<file path="src/rtl/arc4_pkg.sv">
// Shared ARC4 types: byte-wide datapath, prga state encoding and memory depth.
package arc4_pkg;

    localparam int unsigned MEM_DEPTH = 256;
    localparam int unsigned ADDR_W    = $clog2(MEM_DEPTH);

    typedef logic [ADDR_W-1:0] byte_t;

    typedef enum logic [3:0] {
        StIdle,
        StRdLen,
        StWrLen,
        StRdSi,
        StRdSj,
        StSwapI,
        StSwapJ,
        StRdPad,
        StWrPt
    } prga_state_t;

endpackage

</file>
<file path="src/rtl/prga.sv">
// ARC4 keystream generation and decrypt: reads length-prefixed ciphertext, permutes S in place,
// writes length-prefixed plaintext. Memories have one cycle of synchronous read latency.
module prga
    import arc4_pkg::*;
(
    input  logic       clk,
    input  logic       rst,
    input  logic       en,
    output logic       rdy,
    output logic [7:0] s_addr,
    input  logic [7:0] s_rddata,
    output logic [7:0] s_wrdata,
    output logic       s_wren,
    output logic [7:0] ct_addr,
    input  logic [7:0] ct_rddata,
    output logic [7:0] pt_addr,
    output logic [7:0] pt_wrdata,
    output logic       pt_wren
);

    prga_state_t state_q, state_d;
    byte_t       i_q, i_d;
    byte_t       j_q, j_d;
    byte_t       k_q, k_d;
    byte_t       len_q, len_d;
    byte_t       si_q, si_d;
    byte_t       sj_q, sj_d;
    byte_t       jn;

    always_comb begin
        state_d   = state_q;
        i_d       = i_q;
        j_d       = j_q;
        k_d       = k_q;
        len_d     = len_q;
        si_d      = si_q;
        sj_d      = sj_q;
        jn        = '0;
        rdy       = 1'b0;
        s_addr    = '0;
        s_wrdata  = '0;
        s_wren    = 1'b0;
        ct_addr   = '0;
        pt_addr   = '0;
        pt_wrdata = '0;
        pt_wren   = 1'b0;

        case (state_q)
            StIdle: begin
                rdy = 1'b1;
                if (en) begin
                    state_d = StRdLen;
                end
            end
            StRdLen: begin
                ct_addr = '0;
                state_d = StWrLen;
            end
            StWrLen: begin
                pt_addr   = '0;
                pt_wrdata = ct_rddata;
                pt_wren   = 1'b1;
                len_d     = ct_rddata;
                i_d       = 8'd1;
                j_d       = '0;
                k_d       = 8'd1;
                state_d   = (ct_rddata == '0) ? StIdle : StRdSi;
            end
            StRdSi: begin
                s_addr  = i_q;
                state_d = StRdSj;
            end
            StRdSj: begin
                // s_rddata holds S[i] from the previous cycle's read
                si_d    = s_rddata;
                jn      = j_q + s_rddata;
                s_addr  = jn;
                j_d     = jn;
                state_d = StSwapI;
            end
            StSwapI: begin
                sj_d     = s_rddata;
                s_addr   = i_q;
                s_wrdata = s_rddata;
                s_wren   = 1'b1;
                state_d  = StSwapJ;
            end
            StSwapJ: begin
                s_addr   = j_q;
                s_wrdata = si_q;
                s_wren   = 1'b1;
                state_d  = StRdPad;
            end
            StRdPad: begin
                s_addr  = si_q + sj_q;
                ct_addr = k_q;
                state_d = StWrPt;
            end
            StWrPt: begin
                pt_addr   = k_q;
                pt_wrdata = s_rddata ^ ct_rddata;
                pt_wren   = 1'b1;
                if (k_q == len_q) begin
                    state_d = StIdle;
                end else begin
                    k_d     = k_q + 8'd1;
                    i_d     = i_q + 8'd1;
                    state_d = StRdSi;
                end
            end
            default: begin
                state_d = StIdle;
            end
        endcase
    end

    always_ff @(posedge clk) begin
        if (rst) begin
            state_q <= StIdle;
            i_q     <= '0;
            j_q     <= '0;
            k_q     <= '0;
            len_q   <= '0;
            si_q    <= '0;
            sj_q    <= '0;
        end else begin
            state_q <= state_d;
            i_q     <= i_d;
            j_q     <= j_d;
            k_q     <= k_d;
            len_q   <= len_d;
            si_q    <= si_d;
            sj_q    <= sj_d;
        end
    end

endmodule
</file>
<file path="config.mk">
export PLATFORM = asap7
export DESIGN_NAME = prga
export DESIGN_NICKNAME = d
export VERILOG_FILES = /design/src/rtl/arc4_pkg.sv /design/src/rtl/prga.sv
export SDC_FILE = /design/constraint.sdc
export NUM_CORES = 1
export LEC_CHECK = 0
export BUFFER_PORTS_ARGS = -buffer_cell BUFx2_ASAP7_75t_R
export CAP_MARGIN = 0
export CORE_AREA = 1.2 1.2 10.2 12.6
export CORNER = TC
export CTS_CLUSTER_DIAMETER = 40
export DETAILED_ROUTE_END_ITERATION = 16
export DIE_AREA = 0 0 11.4 13.8
export PLACE_DENSITY = 0.83
export SLEW_MARGIN = 20
export SYNTH_ARGS = -nofsm -noshare
export SYNTH_HDL_FRONTEND = slang
export SYNTH_SLANG_ARGS = --single-unit
</file>
<file path="constraint.sdc">
# times in ps, capacitances in fF
create_clock -name clk -period 390 [get_ports clk]
set_input_delay 39 -clock clk [delete_from_list [all_inputs] [get_ports clk]]
set_output_delay 39 -clock clk [all_outputs]
set_load 5 [all_outputs]
</file>
==> key figures, run 1 <==
Status
  – Status: finished, violations left
  – Failing checks: negative setup slack

Yosys
  – Flip-flop and latch count after synthesis: 52
  – Main synth FF type: DFFHQNx1
  – Area share of fa/ha/maj cells after synthesis: 3.67%
  – Syn_area_per_cell: 0.124 sq um
  – Post-synth top cells: 52 x DFFHQNx1, 43 x INVx1, 31 x BUFx2
  – Post-synthesis sequential area ratio: 28.1%
  – Largest family of logic cells by synthesized area: simple AND/OR/NAND/NOR gates
  – Yosys cell types: 38
  – Simple-Gate Fraction of Synth Area: 25.9%
  – Top cell type's share of synthesized area: approximately 28%
  – Compound-Gate Fraction of Synth Area: 22.1%
  – Ys Warns: 1
  – Ys async rst share: 0%
  – Syn Inst Count: about 440
  – Xor/xnor share of the synthesized area: ~11%
  – Synth area leaders: DFFHQNx1 28%, XNOR2x2 8.3%, OA211x2 5.2%
  – Cell taking the most area after synthesis: DFFHQNx1
  – Most common cell in the netlist: DFFHQNx1
  – Synth Cell Area: 54.0 sq um
  – Synth Net Count: 457

Clocking
  – Worst-Skew Late Latency: roughly 63 ps
  – Number of CTS-inserted buffers: 5
  – CTS root buffer: BUFx4
  – CTS tree: built
  – Clk pin slew, worst setup/hold paths: between 30 and 40 ps
  – Clk buf depth: 2
  – Clock Sinks: 52
  – H-tree levels: 2

Critical path
  – Crit path max fanout: 3
  – Top delay family on crit path: compound AO/OA/AOI/OAI gates
  – Worst path cell trace: BUFx3 > OA22x2 > OR3x1 > AO32x1 > MAJx2 > MAJx2 > OA21x2 > OR5x1 > BUFx3
  – Crit path required time: 351 ps
  – Bufs and invs on worst path: 2
  – CP Capture Type: output port
  – Startpoint types: flip-flop
  – Kind of critical path: flip-flop to output port
  – Crit-path max cell delay: 62 ps
  – CP max-delay cell: DFFHQNx1
  – Worst Path Arrival: 390 ps

Pwr
  – NetSw: approximately 110 uW
  – Internal Power: 229 uW
  – Sw frac: 31.6%
  – Clock Power Share: 26.4%
  – VDD IR-drop max: 2.76 mV
  – Pwr Density: 5440 nW/um^2
  – LEAKAGE: 64.3 nW
  – Logic pwr share: 22.3%
  – Flop pwr share: between 50% and 60%

STA
  – Final WS setup: -39.3 ps
  – Worst slew margin: 70.8%
  – Clock skew: 6.49 ps
  – F_max: 2330 MHz
  – Final period util: 110%
  – Final Max Slew Viols: 0
  – Final setup fails: 4
  – Transition time of the tightest slew-check pin: between 90 and 100 ps
  – Setup repair after global routing missed its margin: true
  – Period minus WS final: ~430 ps
  – Final Hold Fails: 0

Global route
  – Total GRT Usage: 8.69%
  – Total congestion overflow: 0
  – Largest net degree at the start of global routing: 32
  – Number of global-route vias before repair: between 3000 and 4000
  – First-pass GRT wire length: approximately 1.8 mm

Layout
  – Layout cell share with drive strength beyond 1: between 40% and 50%
  – Util after Layout: 62.4%
  – Diode count: 0
  – Reg area: 15.2 sq um
  – Post-layout nets: roughly 520
  – P&R area growth vs syn: 13.9%
  – Area of the multi-input gates: between 30 and 40 sq um
  – Final instance area: 61.5 sq um
  – Fillers: 519

Placed design
  – Final RePlAce weighted congestion: 0.595
  – DP Wirelength: slightly below 900 um
  – Port Buf Inserts: ~60
  – Placed cell area: 59.5 sq um

Route
  – Vias post-DR: approximately 4100
  – Post-Route WL: 1.14 mm
  – DRC viols: 0
  – Drt initial violations: 96
  – M4 routed WL: ~100 um
  – DR vias/cell: 7.08
  – M3 wire len: 621 um
  – Routed WL per cell: 1.97 um
  – Post-route ant nets: 0
  – M2 Wirelength: 375 um
  – DRT Pass-1 Iters: 4

Die
  – Chip width: roughly 11 um
  – Chip height: 13.8 um
  – Initial Utilization: a little over half
  – Core ar.: between 90 and 100 sq um
  – Die area: 157 sq um
  – Core Rows: 41
  – IO Count: 62

Flow run
  – Max-Cap Viols: 0

Worst hold path
  – Hold Crit Class: primary input to flip-flop
==> logic make-up (layout without fill, tap and decap cells) <==
logic type,after synthesis,after routing
and+or+nand+nor,150,150
DFF,52,52
buffers and inverters,80,142
xor gates and xnor gates,38,38
adders and majority gates,14,14
AOI/OAI and AO/OA,102,102
==> metal layers <==
| layer | part of all wire (%) | vias to the layer above | GRT usage, % |
|---|---|---|---|
| M1 | - | 1606 | - |
| M2 | 33 | 2195 | 17.5 |
| M3 | 54 | 256 | 19.6 |
| M4 | 9.0 | 50 | 2.13 |
| M5 | 3.6 | 0 | 2.58 |
| M6 | 0 | 0 | 0 |
| M7 | 0 | - | 0 |
==> path summary, 6_finish.rpt <==
kind	from	to	slack (ps)	cells after the start
setup / recovery	sj_q[1]	s_addr[7]	-39	9
hold / removal	s_rddata[0]	si_q[0]	2	3
setup reg to reg	state_q[2]	k_q[6]	46	8
hold reg to reg	i_q[7]	i_q[7]	72	2
==> placed cells by master (no fill, tap or decap), types with 4 or more instances in the layout <==
| cell type | netlist | routed |
|---|---|---|
| INVx1 | 43 | 41 |
| DFFHQNx1 | 52 | 50 |
| OR4x1 | 9 | 9 |
| BUFx2 | 31 | 58 |
| OAI21x1 | 19 | 19 |
| OAI22x1 | 5 | 5 |
| OA211x2 | 24 | 24 |
| OR2x2 | 13 | 13 |
| AO21x1 | 18 | 18 |
| XOR2x2 | 10 | 10 |
| OA21x2 | 13 | 13 |
| AND2x2 | 21 | 21 |
| AND3x1 | 24 | 24 |
| BUFx3 | 2 | 30 |
| AND4x1 | 4 | 4 |
| NAND2x1 | 26 | 26 |
| NOR2x1 | 29 | 29 |
| OR3x1 | 13 | 13 |
| XNOR2x2 | 28 | 28 |
| BUFx4 | 0 | 5 |
| MAJx2 | 12 | 12 |
| OA222x2 | 6 | 6 |
| AO32x1 | 8 | 8 |
==> what timing repair did <==
| action | CTS | global route |
|---|---|---|
| gates resized for setup | 5 | 8 |
| endpoints found under the hold margin | 2 | 0 |
| pin swaps | 4 | 1 |
| hold buffers | 1 | 0 |
| setup buffers | 8 | 2 |
| endpoints found under the setup margin | 7 | 16 |
==> layout make-up <==
class                      count  share of cell area, %
timing repair buffer          90                   11.5
inverter                      44                   3.20
clock inverter                 3                  0.545
tap                           82                   3.89
multi-input combinational    304                   55.3
sequential                    52                   24.7
clock buffer                   5                  0.829
==> worst min-delay path, stage by stage <==
cell,delay (ps)
BUFx2,16
INVx1,15
AOI21x1,13
==> state kept, by name, summed over array words and instances (netlist names) <==
| register | cells |
|---|---|
| k_q | 8 |
| i_q | 8 |
| len_q | 8 |
| si_q | 8 |
| j_q | 8 |
| sj_q | 8 |
| state_q | 4 |
==> power by group through the flow <==
| stage | Sequential [mW] | Clock [mW] | Combinational, mW |
|---|---|---|---|
| after detailed placement | 0.179 | 0 | 0.0725 |
| final | 0.172 | 0.0883 | 0.0748 |
| after global routing | 0.172 | 0.0936 | 0.0782 |
| after CTS | 0.172 | 0.0886 | 0.0735 |
| after floorplan | 0.176 | 0 | 0.0639 |
| after global placement | 0.179 | 0 | 0.0720 |
==> metrics by stage <==
stage | cells | TNS (ps) | total power [mW] | setup slack, ps | hold slack, ps
6_report | 580 | -103 | 0.335 | -39.3 | 1.89
4_1_cts | 578 | -106 | 0.334 | -43.3 | 3.73
2_1_floorplan | 436 | 0 | 0.240 | 28.7 | 36.2
3_5_place_dp | 561 | 0 | 0.252 | 13.1 | 66.5
3_3_place_gp | 561 | 0 | 0.251 | 16.8 | 66.9
5_1_grt | 580 | -133 | 0.344 | -46.7 | 3.63
Note: power is estimated with default switching activity, not from simulation.
==> run 2, diff against run 1 <==
--- a/config.mk
+++ b/config.mk
@@ -7,11 +7,11 @@
 export LEC_CHECK = 0
 export BUFFER_PORTS_ARGS = -buffer_cell BUFx2_ASAP7_75t_R
 export CAP_MARGIN = 0
-export CORE_AREA = 1.2 1.2 10.2 12.6
+export CORE_AREA = 1 1 10 12.4
 export CORNER = TC
 export CTS_CLUSTER_DIAMETER = 40
 export DETAILED_ROUTE_END_ITERATION = 16
-export DIE_AREA = 0 0 11.4 13.8
+export DIE_AREA = 0 0 11 13.4
 export PLACE_DENSITY = 0.83
 export SLEW_MARGIN = 20
 export SYNTH_ARGS = -nofsm -noshare
==> constraint.sdc (replaced) <==
# times in ps, capacitances in fF
create_clock -name clk -period 450 [get_ports clk]
set_input_delay 45 -clock clk [delete_from_list [all_inputs] [get_ports clk]]
set_output_delay 45 -clock clk [all_outputs]
set_load 5 [all_outputs]
==> run 2 against run 1 <==
The flow now finishes without violations. Sequential power shrank 13%. Non-clock buffer count fell by 13. Critical path depth is 1 higher. Power is 16% lower. Largest power group unchanged.
==> key figures, run 2 (synthesis gave the netlist of run 1 again) <==
Die
  – Core Rows: 41 (unchanged)
  – Die area: 147 sq um (-6.3%)
  – Core ar.: 99.2 sq um (+0.61%)
  – Chip height: 13.4 um (-2.9%)
  – IO Count: 62 (unchanged)
  – Chip width: 11 um (-3.5%)
  – Initial Utilization: 54.4% (-0.33 points)

Route
  – M2 Wirelength: 395 um (+5.3%)
  – DR vias/cell: 7.26 (+2.6%)
  – M3 wire len: 603 um (-2.9%)
  – M4 routed WL: 99 um (-3.9%)
  – DRT Pass-1 Iters: 3 (-1)
  – Routed WL per cell: 2.01 um (+2.2%)
  – Drt initial violations: 89 (-7.3%)
  – DRC viols: 0 (unchanged)
  – Vias post-DR: 4119 (+0.29%)
  – Post-route ant nets: 0 (unchanged)
  – Post-Route WL: 1.14 mm (about the same)

STA
  – Transition time of the tightest slew-check pin: 105 ps (+11.8 ps)
  – Final period util: 98.3%
  – Setup repair after global routing missed its margin: true
  – Period minus WS final: about 440 ps
  – Fin Hold WS: 2.14 ps (+0.246 ps)
  – Worst slew margin: 67.1% (-3.7 points)
  – Final setup fails: 0 (-4)
  – Final Max Slew Viols: 0 (unchanged)
  – Clock skew: 4.57 ps (-1.92 ps)
  – Final Hold Fails: 0 (unchanged)
  – F_max: ~2300 MHz

Layout
  – Reg area: 15.2 sq um (unchanged)
  – Fillers: 534 (+2.9%)
  – Final instance area: 60.2 sq um (-2.2%)
  – Post-layout nets: 505 (-2.5%)
  – Commonest non-fill, non-tap cells in the layout: 59 x BUFx2, 50 x DFFHQNx1, 43 x INVx1
  – Most common cell after layout, fill and taps aside: BUFx2
  – P&R area growth vs syn: 11.4%
  – Diode count: 0 (unchanged)
  – Area of the multi-input gates: 34.0 sq um (about the same)
  – Layout cell share with drive strength beyond 1: 46.0% (-2.0 points)

Clocking
  – H-tree levels: 2 (unchanged)
  – CTS tree: built
  – Clock Sinks: 52 (unchanged)
  – Clk pin slew, worst setup/hold paths: 29 ps (-4 ps)
  – Worst-Skew Late Latency: 61 ps (-3 ps)
  – CTS root buffer: BUFx4
  – Clk buf depth: 2 (unchanged)
  – Number of CTS-inserted buffers: 5 (unchanged)

Pwr
  – VDD IR-drop max: 1.85 mV (-33%)
  – LEAKAGE: 61.4 nW (-4.5%)
  – Pwr Density: 4670 nW/um^2 (-14%)

Critical path
  – Reg-to-reg startpoint: k_q[3]
  – Kind of critical path: flip-flop to output port
  – Crit path required time: 405 ps (+54 ps)
  – Crit path max fanout: 2 (-1)
  – Startpoint types: flip-flop
  – Worst Path Arrival: 397 ps (+7 ps)
  – Worst Setup SP: si_q[0]
  – CP Capture Type: output port

Global route
  – First-pass GRT wire length: 1.76 mm (-3.0%)
  – Number of global-route vias before repair: 3743 (-1.8%)
  – Largest net degree at the start of global routing: 33 (+3.1%)
  – Total congestion overflow: 0 (unchanged)
  – Total GRT Usage: 9.22% (+0.52 points)

Placed design
  – DP Wirelength: 841 um (-3.5%)
  – Placed cell area: 58.6 sq um (-1.6%)
  – Port Buf Inserts: 61 (unchanged)
  – Final RePlAce weighted congestion: 0.563 (-5.3%)

Worst hold path
  – Worst hold start: rst
  – Hold Crit Class: primary input to flip-flop

Flow run
  – Max-Cap Viols: 0 (unchanged)

Status
  – Status: completed
==> run 2: changes by cell type in the layout (fill, tap and decap cells not counted), sizes merged <==
| cell | previous run | this run |
|---|---|---|
| BUF | 95 | 82 |
==> run 2: repair_timing <==
item / CTS / global route
pin swaps: 0 / 2
gates resized for setup: 0 / 4
endpoints found under the setup margin: 1 / 2
setup buffers: 5 / 4
hold buffers: 0 / 0
==> run 2: worst max-delay path: stages (launching register included) <==
cell      delay (ps)
DFFHQNx1          61
NOR2x1            22
FAx1              30
MAJx2             36
MAJx2             32
MAJx2             30
MAJx2             28
XNOR2x2           27
AO21x1            20
OR3x1             27
BUFx3             24
==> run 2: cell type report <==
class / instances / area share, %
Sequential cell: 52 / 25.3
Multi-Input combinational cell: 304 / 56.6
Timing Repair Buffer: 77 / 9.77
Clock buffer: 5 / 0.848
Clock inverter: 3 / 0.364
Inverter: 44 / 3.22
Tap cell: 82 / 3.97
==> run 2: report_power, final <==
part	leakage (nW)	total (mW)	internal [mW]	switching, mW
sequential	11.5	0.150	0.144	0.00649
combinational	49.1	0.0611	0.0280	0.0330
clock	0.827	0.0699	0.0231	0.0467
total	61.4	0.281	0.195	0.0863
==> run 2: metrics by stage <==
step,util [%],setup TNS [ps],power (mW),worst slack [ps],instances
4_1_cts,60.2,0,0.281,2.64,563
3_3_place_gp,59.0,0,0.216,57.4,550
6_report,60.6,0,0.281,7.60,567
2_1_floorplan,-,0,0.208,79.9,436
5_1_grt,60.6,-5.26,0.288,-4.20,567
3_5_place_dp,59.0,0,0.216,52.8,550
==> run 2: final timing paths <==
path	endpoint	slack (ps)	cells past startpoint
setup / recovery	s_addr[6]	8	10
hold / removal	sj_q[0]	2	2
setup reg to reg	k_q[6]	106	7
hold reg to reg	i_q[4]	73	2
==> run 2: metal layers <==
layer / vias up / part of all wire [%] / global-route usage, %
M7: - / 0 / 0
M6: 0 / 0 / 0
M5: 0 / 3.6 / 2.95
M4: 49 / 8.7 / 2.23
M3: 257 / 53 / 20.3
M2: 2233 / 35 / 19.1
M1: 1580 / - / -
